File: src/rtl/serial_subtractor.sv
// Bit-serial LSB-first subtractor: diff = a - b, one bit per clock through a
// full-subtractor cell and a borrow flop, with a start/busy/done handshake.
module serial_subtractor #(
    parameter int WIDTH = 8
) (
    input  logic             clk,
    input  logic             rst,
    input  logic             start,
    input  logic [WIDTH-1:0] a,
    input  logic [WIDTH-1:0] b,
    output logic             busy,
    output logic             done,
    output logic [WIDTH-1:0] diff,
    output logic             borrow
);

    localparam int CW = $clog2(WIDTH);

    typedef enum logic [1:0] {IDLE, RUN, DONE} state_t;

    state_t           state, state_nxt;
    logic [WIDTH-1:0] sa, sb, sr;
    logic [CW-1:0]    cnt;
    logic             bin;
    logic             d, bout, accept, last;

    assign d      = sa[0] ^ sb[0] ^ bin;
    assign bout   = (~sa[0] & sb[0]) | (~(sa[0] ^ sb[0]) & bin);
    assign accept = start && (state != RUN);
    assign last   = (cnt == CW'(WIDTH - 1));

    assign busy = (state == RUN);
    assign done = (state == DONE);

    always_ff @(posedge clk) begin
        if (rst) state <= IDLE;
        else     state <= state_nxt;
    end

    always_comb begin
        state_nxt = state;
        case (state)
            IDLE:    if (start) state_nxt = RUN;
            RUN:     if (last)  state_nxt = DONE;
            DONE:    state_nxt = start ? RUN : IDLE;
            default: state_nxt = IDLE;
        endcase
    end

    always_ff @(posedge clk) begin
        if (rst) begin
            sa     <= '0;
            sb     <= '0;
            sr     <= '0;
            bin    <= 1'b0;
            cnt    <= '0;
            diff   <= '0;
            borrow <= 1'b0;
        end else if (accept) begin
            sa  <= a;
            sb  <= b;
            bin <= 1'b0;
            cnt <= '0;
        end else if (state == RUN) begin
            sa  <= sa >> 1;
            sb  <= sb >> 1;
            sr  <= {d, sr[WIDTH-1:1]};
            bin <= bout;
            cnt <= cnt + CW'(1);
            // Final bit is folded in directly so diff is complete on DONE entry.
            if (last) begin
                diff   <= {d, sr[WIDTH-1:1]};
                borrow <= bout;
            end
        end
    end

endmodule
File: config.mk
export PLATFORM = ihp-sg13g2
export DESIGN_NAME = serial_subtractor
export DESIGN_NICKNAME = d
export VERILOG_FILES = /design/src/rtl/serial_subtractor.sv
export SDC_FILE = /design/constraint.sdc
export NUM_CORES = 1
export LEC_CHECK = 0
export ABC_CLOCK_PERIOD_IN_PS = 800
export BUFFER_PORTS_ARGS = -buffer_cell sg13g2_buf_2
export CORE_MARGIN = 22
export CORE_UTILIZATION = 51
export DETAILED_ROUTE_END_ITERATION = 8
export HOLD_SLACK_MARGIN = 0.12
export PLACE_DENSITY = 0.76
export SYNTH_ARGS = -nofsm -noshare
export SYNTH_HDL_FRONTEND = slang
export SYNTH_SLANG_ARGS = --single-unit
File: constraint.sdc
create_clock -name clk -period 0.8 [get_ports clk]
set_input_delay 0.12 -clock clk [delete_from_list [all_inputs] [get_ports clk]]
set_output_delay 0.12 -clock clk [all_outputs]
set_load 0.01 [all_outputs]
File: ihp-sg13g2_excerpts/config.mk
# From ihp-sg13g2/config.mk (excerpt)
# A value set with ?= is a default, which the design's own settings replace.
export DONT_USE_CELLS += \
sg13g2_lgcp_1 \
sg13g2_sighold \
sg13g2_slgcp_1 \
sg13g2_dfrbp_2
export CORE_MARGIN ?= 17.5
export PLACE_DENSITY ?= 0.65
export MIN_ROUTING_LAYER    ?= Metal2
export MAX_ROUTING_LAYER    ?= Metal5
File: ihp-sg13g2_excerpts/tech.lef
# From ihp-sg13g2/lef/sg13g2_tech.lef (excerpt)
LAYER Metal1
  TYPE ROUTING ;
  DIRECTION HORIZONTAL ;
  PITCH 0.42 ;
  WIDTH 0.16 ;
END Metal1
LAYER Metal2
  TYPE ROUTING ;
  DIRECTION VERTICAL ;
  PITCH 0.48 ;
  WIDTH 0.20 ;
END Metal2
LAYER Metal3
  TYPE ROUTING ;
  DIRECTION HORIZONTAL ;
  PITCH 0.42 ;
  WIDTH 0.20 ;
END Metal3
LAYER Metal4
  TYPE ROUTING ;
  DIRECTION VERTICAL ;
  PITCH 0.48 ;
  WIDTH 0.20 ;
END Metal4
LAYER Metal5
  TYPE ROUTING ;
  DIRECTION HORIZONTAL ;
  PITCH 0.42 ;
  WIDTH 0.20 ;
END Metal5
# From ihp-sg13g2/lef/sg13g2_stdcell.lef (excerpt)
SITE CoreSite
  CLASS CORE ;
  SIZE 0.48 BY 3.78 ;
END CoreSite
File: ihp-sg13g2_excerpts/setRC.tcl
# From ihp-sg13g2/setRC.tcl (excerpt)
# Resistance in kohm and capacitance in pF, per um of wire. Final timing uses extracted values instead.
set_layer_rc -layer Metal2 -resistance 2.53519E-03 -capacitance 1.69121E-04
set_layer_rc -layer Metal3 -resistance 1.54329E-03 -capacitance 1.82832E-04
set_layer_rc -layer Metal4 -resistance 6.31424E-04 -capacitance 1.66454E-04
set_layer_rc -layer Metal5 -resistance 6.84051E-04 -capacitance 8.57431E-05
set_wire_rc -signal -resistance 2.07259E-03 -capacitance 1.73072E-04
set_wire_rc -clock -resistance 2.48603E-03 -capacitance 1.44812E-04
File: ihp-sg13g2_excerpts/cells.lib
/* Excerpt of the cell library that the flow read, with its values unchanged. It holds, for a
   selection of cell families, the type with the most instances after synthesis (run 1). It also
   covers part of the worst setup path after synthesis (run 1). Some of that path's arcs have their
   delay table, with only the index points near the path's slews and loads. Everything else is left
   out. */
/* ihp-sg13g2/lib/sg13g2_stdcell_typ_1p20V_25C.lib */
library (sg13g2_stdcell_typ_1p20V_25C) {
  delay_model : table_lookup;
  capacitive_load_unit (1,pf);
  leakage_power_unit : "1pW";
  time_unit : "1ns";
  voltage_unit : "1V";
  nom_temperature : 25;
  nom_voltage : 1.2;
  operating_conditions (sg13g2_stdcell_typ_1p20V_25C) {
    process : 1;
    temperature : 25;
    voltage : 1.2;
  }
  lu_table_template (TIMING_DELAY_7x7ds1) {
    variable_1 : input_net_transition;
    variable_2 : total_output_net_capacitance;
  }
  cell (sg13g2_a21oi_1) {
    area : 9.072;
    cell_leakage_power : 114.477;
    pin (Y) {
      direction : "output";
      function : "!((A1*A2)+B1)";
      timing () {
        related_pin : "A2";
        timing_sense : negative_unate;
        timing_type : combinational;
        cell_fall (TIMING_DELAY_7x7ds1) {
          index_1 ("0.0186, 0.0966");
          index_2 ("0.001, 0.0234");
          values ( \
            "0.0437264, 0.138243", \
            "0.0725252, 0.175583" \
          );
        }
      }
    }
    pin (A1) {
      direction : "input";
      capacitance : 0.00301392;
      rise_capacitance : 0.00298592;
      fall_capacitance : 0.00304192;
    }
    pin (A2) {
      direction : "input";
      capacitance : 0.00304949;
      rise_capacitance : 0.00309582;
      fall_capacitance : 0.00300316;
    }
    pin (B1) {
      direction : "input";
      capacitance : 0.00287829;
      rise_capacitance : 0.0029488;
      fall_capacitance : 0.00280779;
    }
  }
  cell (sg13g2_buf_4) {
    area : 14.5152;
    pin (X) {
      direction : "output";
      function : "A";
      timing () {
        related_pin : "A";
        timing_sense : positive_unate;
        timing_type : combinational;
        cell_fall (TIMING_DELAY_7x7ds1) {
          index_1 ("0.0186, 0.0966, 0.174");
          index_2 ("0.001, 0.0936");
          values ( \
            "0.0624446, 0.126646", \
            "0.0998451, 0.165055", \
            "0.124525, 0.191821" \
          );
        }
      }
    }
    pin (A) {
      direction : "input";
      capacitance : 0.00370215;
      rise_capacitance : 0.0038592;
      fall_capacitance : 0.00354511;
    }
  }
  cell (sg13g2_buf_8) {
    area : 23.5872;
    pin (X) {
      direction : "output";
      function : "A";
      timing () {
        related_pin : "A";
        timing_sense : positive_unate;
        timing_type : combinational;
        cell_fall (TIMING_DELAY_7x7ds1) {
          index_1 ("0.0186, 0.0966, 0.174");
          index_2 ("0.001, 0.1872, 0.312");
          values ( \
            "0.0630408, 0.128584, 0.164302", \
            "0.100198, 0.166951, 0.202729", \
            "0.124937, 0.193854, 0.229647" \
          );
        }
      }
    }
    pin (A) {
      direction : "input";
      capacitance : 0.00856578;
      rise_capacitance : 0.00870885;
      fall_capacitance : 0.00842272;
    }
  }
  cell (sg13g2_dfrbpq_1) {
    area : 48.9888;
    cell_leakage_power : 510.516;
    pin (Q) {
      direction : "output";
      function : "IQ";
      timing () {
        related_pin : "CLK";
        timing_sense : non_unate;
        timing_type : rising_edge;
        cell_fall (TIMING_DELAY_7x7ds1) {
          index_1 ("0.0186, 0.0966, 0.174");
          index_2 ("0.001, 0.0234, 0.039");
          values ( \
            "0.154285, 0.209118, 0.243731", \
            "0.191894, 0.246853, 0.281603", \
            "0.217177, 0.272107, 0.306819" \
          );
        }
      }
    }
    pin (CLK) {
      direction : "input";
      capacitance : 0.00276968;
      rise_capacitance : 0.00296935;
      fall_capacitance : 0.00253673;
    }
    pin (D) {
      direction : "input";
      capacitance : 0.00141962;
      rise_capacitance : 0.00140953;
      fall_capacitance : 0.00142972;
    }
    pin (RESET_B) {
      direction : "input";
      capacitance : 0.00508666;
      rise_capacitance : 0.00509659;
      fall_capacitance : 0.00507838;
    }
    ff (IQ,IQN) {
      clear : "RESET_B'";
      clocked_on : "CLK";
      next_state : "D";
    }
  }
  cell (sg13g2_nand2_1) {
    area : 7.2576;
    cell_leakage_power : 81.2456;
    pin (Y) {
      direction : "output";
      function : "!(A*B)";
      timing () {
        related_pin : "B";
        timing_sense : negative_unate;
        timing_type : combinational;
        cell_rise (TIMING_DELAY_7x7ds1) {
          index_1 ("0.0186, 0.0966, 0.174");
          index_2 ("0.001, 0.0234, 0.039");
          values ( \
            "0.0264791, 0.090237, 0.133536", \
            "0.0522366, 0.133473, 0.178013", \
            "0.0659379, 0.1681, 0.217453" \
          );
        }
      }
    }
    pin (A) {
      direction : "input";
      capacitance : 0.00288593;
      rise_capacitance : 0.00292764;
      fall_capacitance : 0.00284422;
    }
    pin (B) {
      direction : "input";
      capacitance : 0.00297812;
      rise_capacitance : 0.00309603;
      fall_capacitance : 0.0028602;
    }
  }
  cell (sg13g2_nand2b_2) {
    area : 14.5152;
    pin (Y) {
      direction : "output";
      function : "!(!A_N*B)";
      timing () {
        related_pin : "A_N";
        timing_sense : positive_unate;
        timing_type : combinational;
        cell_fall (TIMING_DELAY_7x7ds1) {
          index_1 ("0.0186, 0.0966");
          index_2 ("0.001, 0.0468");
          values ( \
            "0.0842136, 0.188233", \
            "0.122387, 0.226631" \
          );
        }
      }
    }
    pin (A_N) {
      direction : "input";
      capacitance : 0.00219968;
      rise_capacitance : 0.00223209;
      fall_capacitance : 0.00216728;
    }
    pin (B) {
      direction : "input";
      capacitance : 0.00561566;
      rise_capacitance : 0.00570838;
      fall_capacitance : 0.00552294;
    }
  }
  cell (sg13g2_nor2_1) {
    area : 7.2576;
    cell_leakage_power : 82.9235;
    pin (Y) {
      direction : "output";
      function : "!(A+B)";
    }
    pin (A) {
      direction : "input";
      capacitance : 0.00304068;
      rise_capacitance : 0.00301218;
      fall_capacitance : 0.00306918;
    }
    pin (B) {
      direction : "input";
      capacitance : 0.00291906;
      rise_capacitance : 0.00299277;
      fall_capacitance : 0.00284534;
    }
  }
  cell (sg13g2_or2_1) {
    area : 9.072;
    pin (X) {
      direction : "output";
      function : "(A+B)";
      timing () {
        related_pin : "A";
        timing_sense : positive_unate;
        timing_type : combinational;
        cell_fall (TIMING_DELAY_7x7ds1) {
          index_1 ("0.0186, 0.0966, 0.174");
          index_2 ("0.001, 0.0234, 0.039");
          values ( \
            "0.0927283, 0.157376, 0.193404", \
            "0.122088, 0.187558, 0.223618", \
            "0.142595, 0.209748, 0.246085" \
          );
        }
      }
    }
    pin (A) {
      direction : "input";
      capacitance : 0.00246875;
      rise_capacitance : 0.0024593;
      fall_capacitance : 0.00247819;
    }
    pin (B) {
      direction : "input";
      capacitance : 0.00229712;
      rise_capacitance : 0.00234896;
      fall_capacitance : 0.00224527;
    }
  }
}
### After elaboration in Yosys (flattened, before gate mapping)

Index checks and enable logic that the tools add are counted.

| word-level totals | value |
|---|---|
| bits of input ports | 19 |
| flip-flop bits (word level) | 39 |

| operators by class | value |
|---|---|
| bitwise gates (word level) | 8 |
| mux-type cells | 8 |
| reductions and logical operators | 7 |
| eq/ne operators | 6 |
| add/sub/neg operators | 1 |

Operators with widths:

| cell | number |
|---|---|
| two-way mux 8 bit | 4 |
| case mux 2 bit (3 select lines) | 1 |
| two-way mux 2 bit | 2 |
| inequality test 2 x 1 -> 1 bit, second input constant | 2 |
| AND reduction 2 bit | 2 |
| adder 3 x 1 -> 3 bit, second input constant | 1 |
| == test 3 bit, second input constant | 1 |
| NOT 1 bit | 3 |
| AND reduction 3 bit | 1 |
| bitwise AND 1 bit | 2 |
| == test 2 x 1 -> 1 bit, second input constant | 1 |
| == test 2 bit, second input constant | 1 |
| zero test 2 bit | 1 |
| inequality test 2 bit, second input constant | 1 |
| nonzero test 2 bit | 1 |
| OR reduction 2 bit | 1 |
| XOR 1 bit | 2 |
| logical AND 1 bit | 1 |
| two-way mux 1 bit | 1 |
| OR 1 bit | 1 |

### Depth between registers and ports, before layout

Gate-level depths: netlist (run 1).

| depth | value |
|---|---|
| depth in word-level cells | 4 |
| depth in mapped cells | 7 |

### Worst setup path after synthesis (run 1)

No wires, ideal clock.

| timing path | value |
|---|---|
| path type | register -> register |
| start | register state[1] |
| end | register diff[0] |
| arrival time | 0.630 ns |
| data required time | 0.674 ns |
| setup time | 0.126 ns |
| path buffers | 2 |
| stages on the path, launching flop included | 7 |
| period minus slack after synthesis | 0.756 ns |
| path slack | 0.044 ns |
| cells stage by stage | dfrbpq_1 > nand2b_2 > buf_8 > or2_1 > buf_4 > nand2_1 > a21oi_1 |

| between the ends | value |
|---|---|
| cells in the longest elaborated chain, start to end | 4 |
| elaborated cells on any way between the ends | 5 |
| classes of those cells | eq/ne (2); bitwise (1); reduce/logical (2) |

RTL lines:

| what | RTL line | source |
|---|---|---|
| start, declared | 21 | `state_t state, state_nxt;` |
| start signal, assigned | 37 | `else state <= state_nxt;` |
| inequality test 2 x 1 -> 1 bit | 29 | `assign accept = start && (state != RUN);` |
| logical AND 1 bit | 29 |  |
| NOT 1 bit (no line) | -- |  |
| AND reduction 3 bit (no line) (*) | -- |  |
| end signal, assigned | 72 | `diff <= {d, sr[WIDTH-1:1]};` |
| end, declared | 13 | `output logic [WIDTH-1:0] diff,` |

Mark *: on every way between the ends. The rest lies on a longest branch, timed or not.
A chain may end at the register's enable or synchronous reset.

### Worst setup path in the final report (run 1)

| timing path | value |
|---|---|
| start | register state[1] |
| end | output busy |

| between the ends | value |
|---|---|
| cells in the longest elaborated chain, start to end | 1 |

RTL lines:

| what | RTL line | source |
|---|---|---|
| == test 2 x 1 -> 1 bit | 32 | `assign busy = (state == RUN);` |
| end, declared | 11 | `output logic busy,` |

No other way between the ends.

### Use of the excerpt's cells after synthesis (run 1)

Cells by type:

| cell | number | area (sq um) |
|---|---|---|
| dfrbpq_1 | 38 | 1861.6 |
| nand2_1 | 34 | 246.8 |
| nor2_1 | 34 | 246.8 |
| a21oi_1 | 21 | 190.5 |
| buf_8 | 3 | 70.8 |
| buf_4 | 1 | 14.5 |
| nand2b_2 | 1 | 14.5 |
| or2_1 | 1 | 9.1 |
| types not in the excerpt (17) | 58 | 718.4 |
| all cells | 191 | 3372.9 |

### Worst setup path after synthesis (run 1), arc by arc

No wires, ideal clock.

| launch | value |
|---|---|
| path type | register -> register |
| clock arrival at the launching flip-flop | 0.0000 ns |

Arcs:

| cell | pins | edge in and out | input transition (ns) | output load (pF) | cell delay (ns) | output arrival (ns) |
|---|---|---|---|---|---|---|
| dfrbpq_1 | CLK->Q | rise->fall | 0.0000 | 0.0044 | 0.1536 | 0.1536 |
| nand2b_2 | A_N->Y | fall->fall | 0.0242 | 0.0084 | 0.1038 | 0.2575 |
| buf_8 | A->X | fall->fall | 0.0447 | 0.0441 | 0.0907 | 0.3482 |
| or2_1 | A->X | fall->fall | 0.0327 | 0.0036 | 0.1054 | 0.4536 |
| buf_4 | A->X | fall->fall | 0.0317 | 0.0286 | 0.0879 | 0.5415 |
| nand2_1 | B->Y | fall->rise | 0.0368 | 0.0031 | 0.0388 | 0.5804 |
| a21oi_1 | A2->Y | rise->fall | 0.0296 | 0.0014 | 0.0496 | 0.6300 |

| end of the path | value |
|---|---|
| arrival time | 0.6300 ns |
| data required time | 0.6739 ns |
| path slack | 0.0439 ns |

==> flow_summary.json, run 1 <==
{
  "avgViaCountPerCell": 5.000,
  "max-vdd-ir-drop_v": 0.003825,
  "cells_after_synthesis": 191,
  "worst_ep_required_time_ns": 0.68,
  "relSlewSlack_pct": 92.38,
  "worst-path-max-fanout": 5,
  "tightestPinTransition_ns": 0.1910,
  "grt_antenna_before_repair": 0,
  "remaining_routing_drc_violations": 0,
  "fp-row-count": 21,
  "timing.hold.ws_ns": 0.1379,
  "yosys.cell_types.count": 25,
  "clock_sink_count": 38,
  "cp.arrival_ns": 0.76,
  "final_critical_path_setup_slack_ns": -0.08314,
  "leakagePower_nw": 152.6,
  "timing.max_cap.violations": 0,
  "yosys_register_bits": 38,
  "io_buffers": 29,
  "wire_per_inst_um": 19.38,
  "fmax_mhz": 1132,
  "cp_common_cell": "buf_16",
  "tap_cells": 0,
  "cts_root_buf": "buf_4",
  "top_flip_flop_cell_by_instance_count_after_synthesis": "dfrbpq_1",
  "first_global_vias": 1638,
  "end_kind": "output pin",
  "finish.net_count": 313,
  "grt_start_max_net_pins": 9,
  "final_cells": 294,
  "floorplan.die_area_sq_um": 15710,
  "drv_fanout": 0,
  "hold_viol": 0,
  "die_w_um": 125.3,
  "worst_clock_skew_ns": 0.005786,
  "vias": 1470,
  "grt_setup_unrepaired": "yes",
  "stdcell_area_sq_um": 4463,
  "dpl.hpwl_um": 4279,
  "ant_nets": 0,
  "cts_buffers": 9,
  "htree_num_levels": 3,
  "yosysWarningCount": 1,
  "clock_tree_from_tritoncts": "built",
  "detail_route.wirelength_um": 5697,
  "minimum_period_implied_by_the_final_worst_setup_slack_ns": 0.8831,
  "worstSetupStartpointType": "flip-flop",
  "critical_path_cell_list": "nand2b_2, buf_8, inv_8, buf_16, buf_16",
  "globalRouteTotalUtil_pct": 5.473,
  "worstHoldPathType": "primary input to flip-flop",
  "global_route_overflow": 0,
  "detailed_place.area_sq_um": 4072,
  "power_density_nw_per_um2": 886.8,
  "failed_checks": "setup timing",
  "diodes": 0,
  "critPathSlowestCell": "dfrbpq_1",
  "p_total_mw": 3.958,
  "dpl_worst_slack_ns": -0.03698,
  "final_min_period_over_clock_period_pct": 110.4,
  "flow.area_growth_from_synthesis_pct": 32.33,
  "place.detailed.instances": 274,
  "slew_violations": 0,
  "synthesis.area_sq_um": 3373,
  "result_of_the_run": "complete, but fails checks",
  "first_pass_grt_wire_length_um": 9446,
  "chipHeight_um": 125.3,
  "clkTransAtPathRegs_ns": 0.04,
  "setup_viol_count_final": 35,
  "boundaryPins": 30,
  "clkLatencyLatePin_ns": 0.22,
  "yosysSeqAreaShare_pct": 55.19,
  "clock_path_buffers": 2,
  "detailedRoute.firstIterationViolations": 55,
  "core_sq_um": 6439,
  "drtPass1Iterations": 4,
  "timing.critical_path.slowest_cell_delay_ns": 0.18,
  "globalplace.congestion": 0.5086,
  "final_layout_size_suffix_gt1_share_pct": 23.13,
  "setup.worst_path.class": "flip-flop to output pin",
  "starting_density_of_the_core_pct": 52.38,
  "layout_common_cells": "38 x dfrbpq_1, 38 x tiehi, 33 x buf_2",
  "synthesis.area_per_instance_sq_um": 17.66
}
layout make-up:
class | count | area [sq um]
Clock buffer | 9 | 130.6
Fill cell | 307 | 1976
Clock inverter | 2 | 10.89
Sequential cell | 38 | 1862
Timing Repair Buffer | 68 | 820.1
Multi-Input combinational cell | 137 | 1341
Inverter | 2 | 23.59
Tie cell | 38 | 275.8
cells in the mapped netlist, types with 2 or more instances:
master	n	area share (%)
a21oi_1	21	5.6
a22oi_1	2	0.64
buf_1	4	0.86
buf_2	4	1.1
buf_8	3	2.1
dfrbpq_1	38	55
mux2_1	14	7.5
nand2_1	34	7.3
nand3b_1	2	0.75
nor2_1	34	7.3
nor2b_1	4	1.1
nor3_1	16	4.3
xnor2_1	3	1.3
where the power goes:
part	switching (mW)	internal (mW)
sequential	0.0312	2.67
combinational	0.187	0.225
clock	0.427	0.419
total	0.645	3.31
routing by layer:
metal	part of all wire [%]	global-route usage [%]	vias up	routed length, um
Metal1	-	-	831	-
Metal2	55	13.88	626	3156
Metal5	0	0	-	0
Metal3	44	8.654	13	2496
Metal4	0.77	0	0	44
final timing paths:
check                           startpoint       end  slack (ns)  cells past startpoint
worst max-delay path              state[1]      busy       -0.08                      5
worst min-delay path                   rst     sr[1]        0.14                      3
worst min register to register      borrow    borrow        0.30                      2
worst max register to register    state[1]  state[1]       -0.07                      6
worst max-delay path: cells and delay by family (launching register included):
kind / cells / cell delay, ns
buf+inv: 4 / 0.24
flops: 1 / 0.18
simple gates: 1 / 0.12
flip-flops by register name, summed over array words and instances, names as in the netlist:
name,count
diff,8
state,2
sb,8
sa,8
sr,7
borrow,1
cnt,3
bin,1
kinds of logic after synthesis:
group / count (synthesis) / share of synthesized area, %
and+or+nand+nor: 95 / 22.32
DFF: 38 / 55.19
AOI/OAI and AO/OA: 25 / 6.937
buffers and inverters: 15 / 6.509
muxes: 14 / 7.531
xor gates and xnor gates: 3 / 1.291
other: 1 / 0.2152
what timing repair did:
action                                  in CTS  in global routing
endpoints found under the hold margin        3                  0
endpoints found under the setup margin      25                 40
setup buffers                                8                  1
resized for setup                           12                 12
pin swaps                                    1                  1
hold buffers                                 3                  0
per-stage QoR:
| step | utilization, % | TNS [ns] |
|---|---|---|
| finish | 69.32 | -1.627 |
| floorplan | - | 0 |
| global placement | 63.23 | -0.1158 |
| CTS | 68.81 | -1.891 |
| global route | 69.32 | -3.492 |
| detailed placement | 63.23 | -0.2730 |
(Power assumes the default switching activity.)
==> run 2: changes to the inputs <==
- CORE_MARGIN: 22 -> not set
- PLACE_DENSITY: 0.76 -> 0.79
- SKIP_LAST_GASP: not set -> 1
==> run 2 against run 1 <==
The flow still finishes with violations (setup timing); via count about the same; combinational power up 2%; count of clock-buffer cells in the layout unchanged; critical path depth up 2; sequential cell count unchanged; critical endpoint is now bin.
==> flow_summary.json, run 2 (synthesis results as in run 1) <==
{
  "cp.arrival_ns": 1.00,
  "pwr-share-clk_pct": 21.1,
  "final_layout_size_suffix_gt1_share_pct": 24.22,
  "power_density_nw_per_um2": 893.1,
  "worstSetupStartpointType": "flip-flop",
  "worst-path-max-fanout": 4,
  "final_min_period_over_clock_period_pct": 111.9,
  "first_pass_grt_wire_length_um": 9223,
  "worstHoldPathType": "primary input to flip-flop",
  "io_buffers": 29,
  "avgViaCountPerCell": 5.090,
  "layout_common_cells": "38 x dfrbpq_1, 38 x tiehi, 34 x nand2_1",
  "worst_ep_required_time_ns": 0.90,
  "share_comb_of_total_power_pct": 10.6,
  "end_kind": "flip-flop",
  "chipHeight_um": 116.3,
  "htree_num_levels": 3,
  "boundaryPins": 30,
  "final_critical_path_setup_slack_ns": -0.09501,
  "clkLatencyLatePin_ns": 0.22,
  "clkTransAtPathRegs_ns": 0.04,
  "tap_cells": 0,
  "cts_buffers": 9,
  "place.detailed.instances": 264,
  "global_route_overflow": 0,
  "final_cells": 289,
  "flow.area_growth_from_synthesis_pct": 31.41,
  "grt_setup_unrepaired": "yes",
  "slew_violations": 0,
  "minimum_period_implied_by_the_final_worst_setup_slack_ns": 0.8950,
  "hold_viol": 0,
  "vias": 1471,
  "diodes": 0,
  "dpl.hpwl_um": 3948,
  "detailedRoute.firstIterationViolations": 43,
  "switching_power_uw": 646.2,
  "detail_route.wirelength_um": 5647,
  "setup.worst_path.class": "flip-flop to flip-flop",
  "worst_clock_skew_ns": 0.004919,
  "clock_sink_count": 38,
  "result_of_the_run": "complete, but fails checks",
  "grt_start_max_net_pins": 9,
  "die_w_um": 116.3,
  "routed-wl-metal4_um": 75,
  "floorplan.die_area_sq_um": 13530,
  "wl_metal3_um": 2391,
  "finish.net_count": 308,
  "grt_antenna_before_repair": 0,
  "clock_path_buffers": 2,
  "tightestPinTransition_ns": 0.2111,
  "ant_nets": 0,
  "power.internal_mw": 3.312,
  "relSlewSlack_pct": 91.58,
  "fp-row-count": 21,
  "fmax_mhz": 1117,
  "max-vdd-ir-drop_v": 0.009614,
  "wire_per_inst_um": 19.54,
  "failed_checks": "setup timing",
  "switching_power_share_of_the_total_pct": 16.32,
  "setup_viol_count_final": 36,
  "first_global_vias": 1559,
  "remaining_routing_drc_violations": 0,
  "globalplace.congestion": 0.4864,
  "cts_root_buf": "buf_4",
  "timing.hold.ws_ns": 0.1819,
  "p_seq_share_pct": 68.3,
  "timing.max_cap.violations": 0,
  "drtPass1Iterations": 4,
  "leakagePower_nw": 150.5,
  "clock_tree_from_tritoncts": "built",
  "core_sq_um": 6401,
  "drv_fanout": 0,
  "layout_top_registers": "diff: 8 flops, sa: 8 flops, sb: 8 flops",
  "starting_density_of_the_core_pct": 52.69,
  "metal2_length_um": 3180,
  "globalRouteTotalUtil_pct": 6.170
}
[run 2: path summary, 6_finish.rpt]
check | start | cells after the start | to | slack (ns)
worst max-delay path | state[1] | 7 | bin | -0.1
worst min-delay path | a[2] | 4 | sa[2] | 0.18
worst max register to register | state[1] | 7 | bin | -0.1
worst min register to register | diff[3] | 2 | diff[3] | 0.30
[run 2: area by class of cell]
| cell class | instances | area [sq um] |
|---|---|---|
| clock inverters | 2 | 10.89 |
| clock buffers | 9 | 130.6 |
| inverters | 2 | 23.59 |
| tie cells | 38 | 275.8 |
| flip-flops and latches | 38 | 1862 |
| multi-input cells | 137 | 1368 |
| repair buffers | 63 | 762.0 |
| fillers | 311 | 1969 |
[run 2: power by group through the flow]
stage / registers, mW / clock network, mW / logic (mW)
CTS: 2.70 / 0.857 / 0.401
floorplan: 2.72 / 0 / 0.249
finish: 2.70 / 0.835 / 0.421
global route: 2.71 / 0.919 / 0.466
global placement: 2.73 / 0 / 0.318
detailed placement: 2.73 / 0 / 0.322
[run 2: metal layers]
layer,vias up,track usage (%),part of all wire (%)
Metal5,-,0,0
Metal2,640,16.49,56
Metal1,817,-,-
Metal4,0,0,1.3
Metal3,14,9.155,42
[run 2: worst max-delay path, stage by stage (launching register included)]
cell and delay (ns):
dfrbpq_1 0.18, nand2b_2 0.10, buf_8 0.08, inv_8 0.03, buf_2 0.09, nor2_2 0.11, a22oi_1 0.11, nor2_2 0.07
[run 2: timing repair]
action / in CTS / in global routing
pin swaps: 3 / 4
hold endpoints to repair: 4 / 0
hold buffers: 3 / 0
setup endpoints to repair: 22 / 39
setup buffers: 9 / 2
gates resized for setup: 16 / 9
[run 2: per-stage QoR]
stage	cell area [sq um]	setup WS [ns]	util [%]	total power, mW	TNS, ns
floorplan	3642	0.04391	-	2.970	0
global placement	3972	-0.01622	62.05	3.045	-0.01953
detailed placement	3972	-0.06637	62.05	3.053	-0.3531
CTS	4371	-0.1077	68.28	3.959	-1.785
global route	4433	-0.1453	69.25	4.092	-3.866
finish	4433	-0.09501	69.25	3.959	-1.707
==> run 3: changes to the inputs <==
- CORE_UTILIZATION: 51 -> 52
- CTS_BUF_LIST: not set -> sg13g2_buf_2
- CTS_CLUSTER_SIZE: not set -> 7
- PLACE_DENSITY: 0.79 -> 0.81
==> run 3 against run 2 <==
Final cell count is the same; largest power group unchanged; first-iteration DRC count grew to 3.1 times the previous value; power shrank 3.9%; maximum frequency shrank 6.0%; critical path type unchanged; sequential cell count is the same; clock power shrank 22%; die area shrank 1.3%; the run still ends with setup timing unresolved; sequential power is essentially flat; non-clock buffer count is the same; critical path depth is the same; clock skew grew 0.0069 ns.
==> flow_summary.json, run 3 (synthesis results as in run 1) <==
{
  "result_of_the_run": "complete, but fails checks",
  "failed_checks": "setup timing",
  "fillerInstances": 257,
  "fp-row-count": 20,
  "end_kind": "flip-flop",
  "cp.arrival_ns": 1.06,
  "global_route_overflow": 0,
  "grt_antenna_before_repair": 0,
  "die_w_um": 115.5,
  "setup_total_negative_slack_ns": -3.751,
  "cts_root_buf": "buf_2",
  "flow.area_growth_from_synthesis_pct": 34.70,
  "timing.hold.ws_ns": 0.1602,
  "grt_start_max_net_pins": 9,
  "critPathSlowestCell": "dfrbpq_1",
  "dpl.hpwl_um": 4219,
  "hold_viol": 0,
  "boundaryPins": 30,
  "ant_nets": 0,
  "multi_input_comb_area_sq_um": 1464,
  "setup.reg_to_reg.worst_slack_ns": -0.15,
  "floorplan.die_area_sq_um": 13350,
  "io_buffers": 29,
  "clock_sink_count": 38,
  "clock_path_buffers": 2,
  "timing.max_cap.violations": 0,
  "remaining_routing_drc_violations": 0,
  "timing.critical_path.slowest_cell_delay_ns": 0.19,
  "globalplace.congestion": 0.4683,
  "detailedRoute.firstIterationViolations": 135,
  "layout_common_cells": "42 x buf_2, 38 x tiehi, 37 x dfrbpq_1",
  "drtPass1Iterations": 4,
  "core_sq_um": 6060,
  "worst_clock_skew_ns": 0.01181,
  "detailed_place.area_sq_um": 4006,
  "fmax_mhz": 1051,
  "worst_hold_path.num_cells": 4,
  "grt_setup_unrepaired": "yes",
  "final_critical_path_setup_slack_ns": -0.1518,
  "critical_path_cell_list": "nand2b_2, buf_8, inv_8, buf_4, buf_8, a22oi_1, nor2_1",
  "clock_tree_from_tritoncts": "built",
  "worstHoldPathType": "primary input to flip-flop",
  "cts_buffers": 9,
  "clkLatencyLatePin_ns": 0.24,
  "drv_fanout": 0,
  "setup.worst_path.class": "flip-flop to flip-flop",
  "avgViaCountPerCell": 5.706,
  "leakagePower_nw": 127.9,
  "first_pass_grt_wire_length_um": 9936,
  "chipHeight_um": 115.5,
  "dpl_worst_slack_ns": -0.03267,
  "timing.critical_path.buf_inv": 4,
  "worst_ep_required_time_ns": 0.91,
  "tap_cells": 0,
  "critical_path.top_delay_family": "buffers and inverters",
  "relSlewSlack_pct": 91.04,
  "final_layout_size_suffix_gt1_share_pct": 34.26,
  "detail_route.wirelength_um": 6978,
  "r2r_cells": 7,
  "minimum_period_implied_by_the_final_worst_setup_slack_ns": 0.9518,
  "tightestPinTransition_ns": 0.2247,
  "finish.net_count": 308,
  "first_global_vias": 1582,
  "htree_num_levels": 3,
  "wire_per_inst_um": 24.15,
  "slew_violations": 0,
  "setup_viol_count_final": 39,
  "timing.critical_path.depth": 7,
  "globalRouteTotalUtil_pct": 6.659,
  "mostFrequentLayoutCell": "buf_2",
  "diodes": 0,
  "cp_common_cell": "buf_8",
  "clkTransAtPathRegs_ns": 0.07,
  "worst-path-max-fanout": 8,
  "stdcell_area_sq_um": 4543,
  "worstSetupStartpointType": "flip-flop",
  "max-vdd-ir-drop_v": 0.009831,
  "final_min_period_over_clock_period_pct": 119.0,
  "vias": 1649,
  "layout_top_registers": "diff: 8 flops, sa: 8 flops, sb: 8 flops",
  "power_density_nw_per_um2": 837.0,
  "starting_density_of_the_core_pct": 55.66,
  "layout.area.seq_sq_um": 1863
}
## run 3: cell type report
cell class                      count  area share, %
Clock inverter                      2         0.2396
Inverter                            2         0.5192
Tie cell                           38          6.070
Sequential cell                    38          41.01
Multi-Input combinational cell    137          32.23
Timing Repair Buffer               63          18.13
Clock buffer                        9          1.797
## run 3: final timing paths
path / end / start
min reg2reg: diff[3] / diff[3]
max reg2reg: bin / state[1]
max: bin / state[1]
min: sa[6] / a[6]
## run 3: worst min-delay path, stage by stage
cell and delay [ns]:
buf_2 0.06, mux2_1 0.11, nor2_1 0.05, nor3_1 0.04
## run 3: what timing repair did
item	in CTS	in global routing
endpoints found under the setup margin	35	40
gates resized for setup	38	20
pin swaps	14	7
hold buffers	3	0
endpoints found under the hold margin	4	0
setup buffers	7	1
## run 3: routing by layer
metal	vias to the layer above	global-route usage (%)	wire length (um)
Metal1	822	-	-
Metal2	751	19.47	4096
Metal3	74	8.619	2467
Metal4	2	0	385
Metal5	-	0	29
## run 3: report_power, final
group / switching, mW / internal, mW / total (mW)
Sequential: 0.0343 / 2.65 / 2.69
Combinational: 0.221 / 0.244 / 0.465
Clock: 0.419 / 0.229 / 0.649
## run 3: through the flow
| stage | utilization (%) | total power [mW] | std cells |
|---|---|---|---|
| after floorplan | - | 2.970 | 228 |
| after global placement | 66.11 | 3.057 | 268 |
| after detailed placement | 66.11 | 3.066 | 268 |
| after CTS | 72.46 | 3.722 | 289 |
| after global routing | 74.97 | 3.934 | 289 |
| final | 74.97 | 3.803 | 289 |
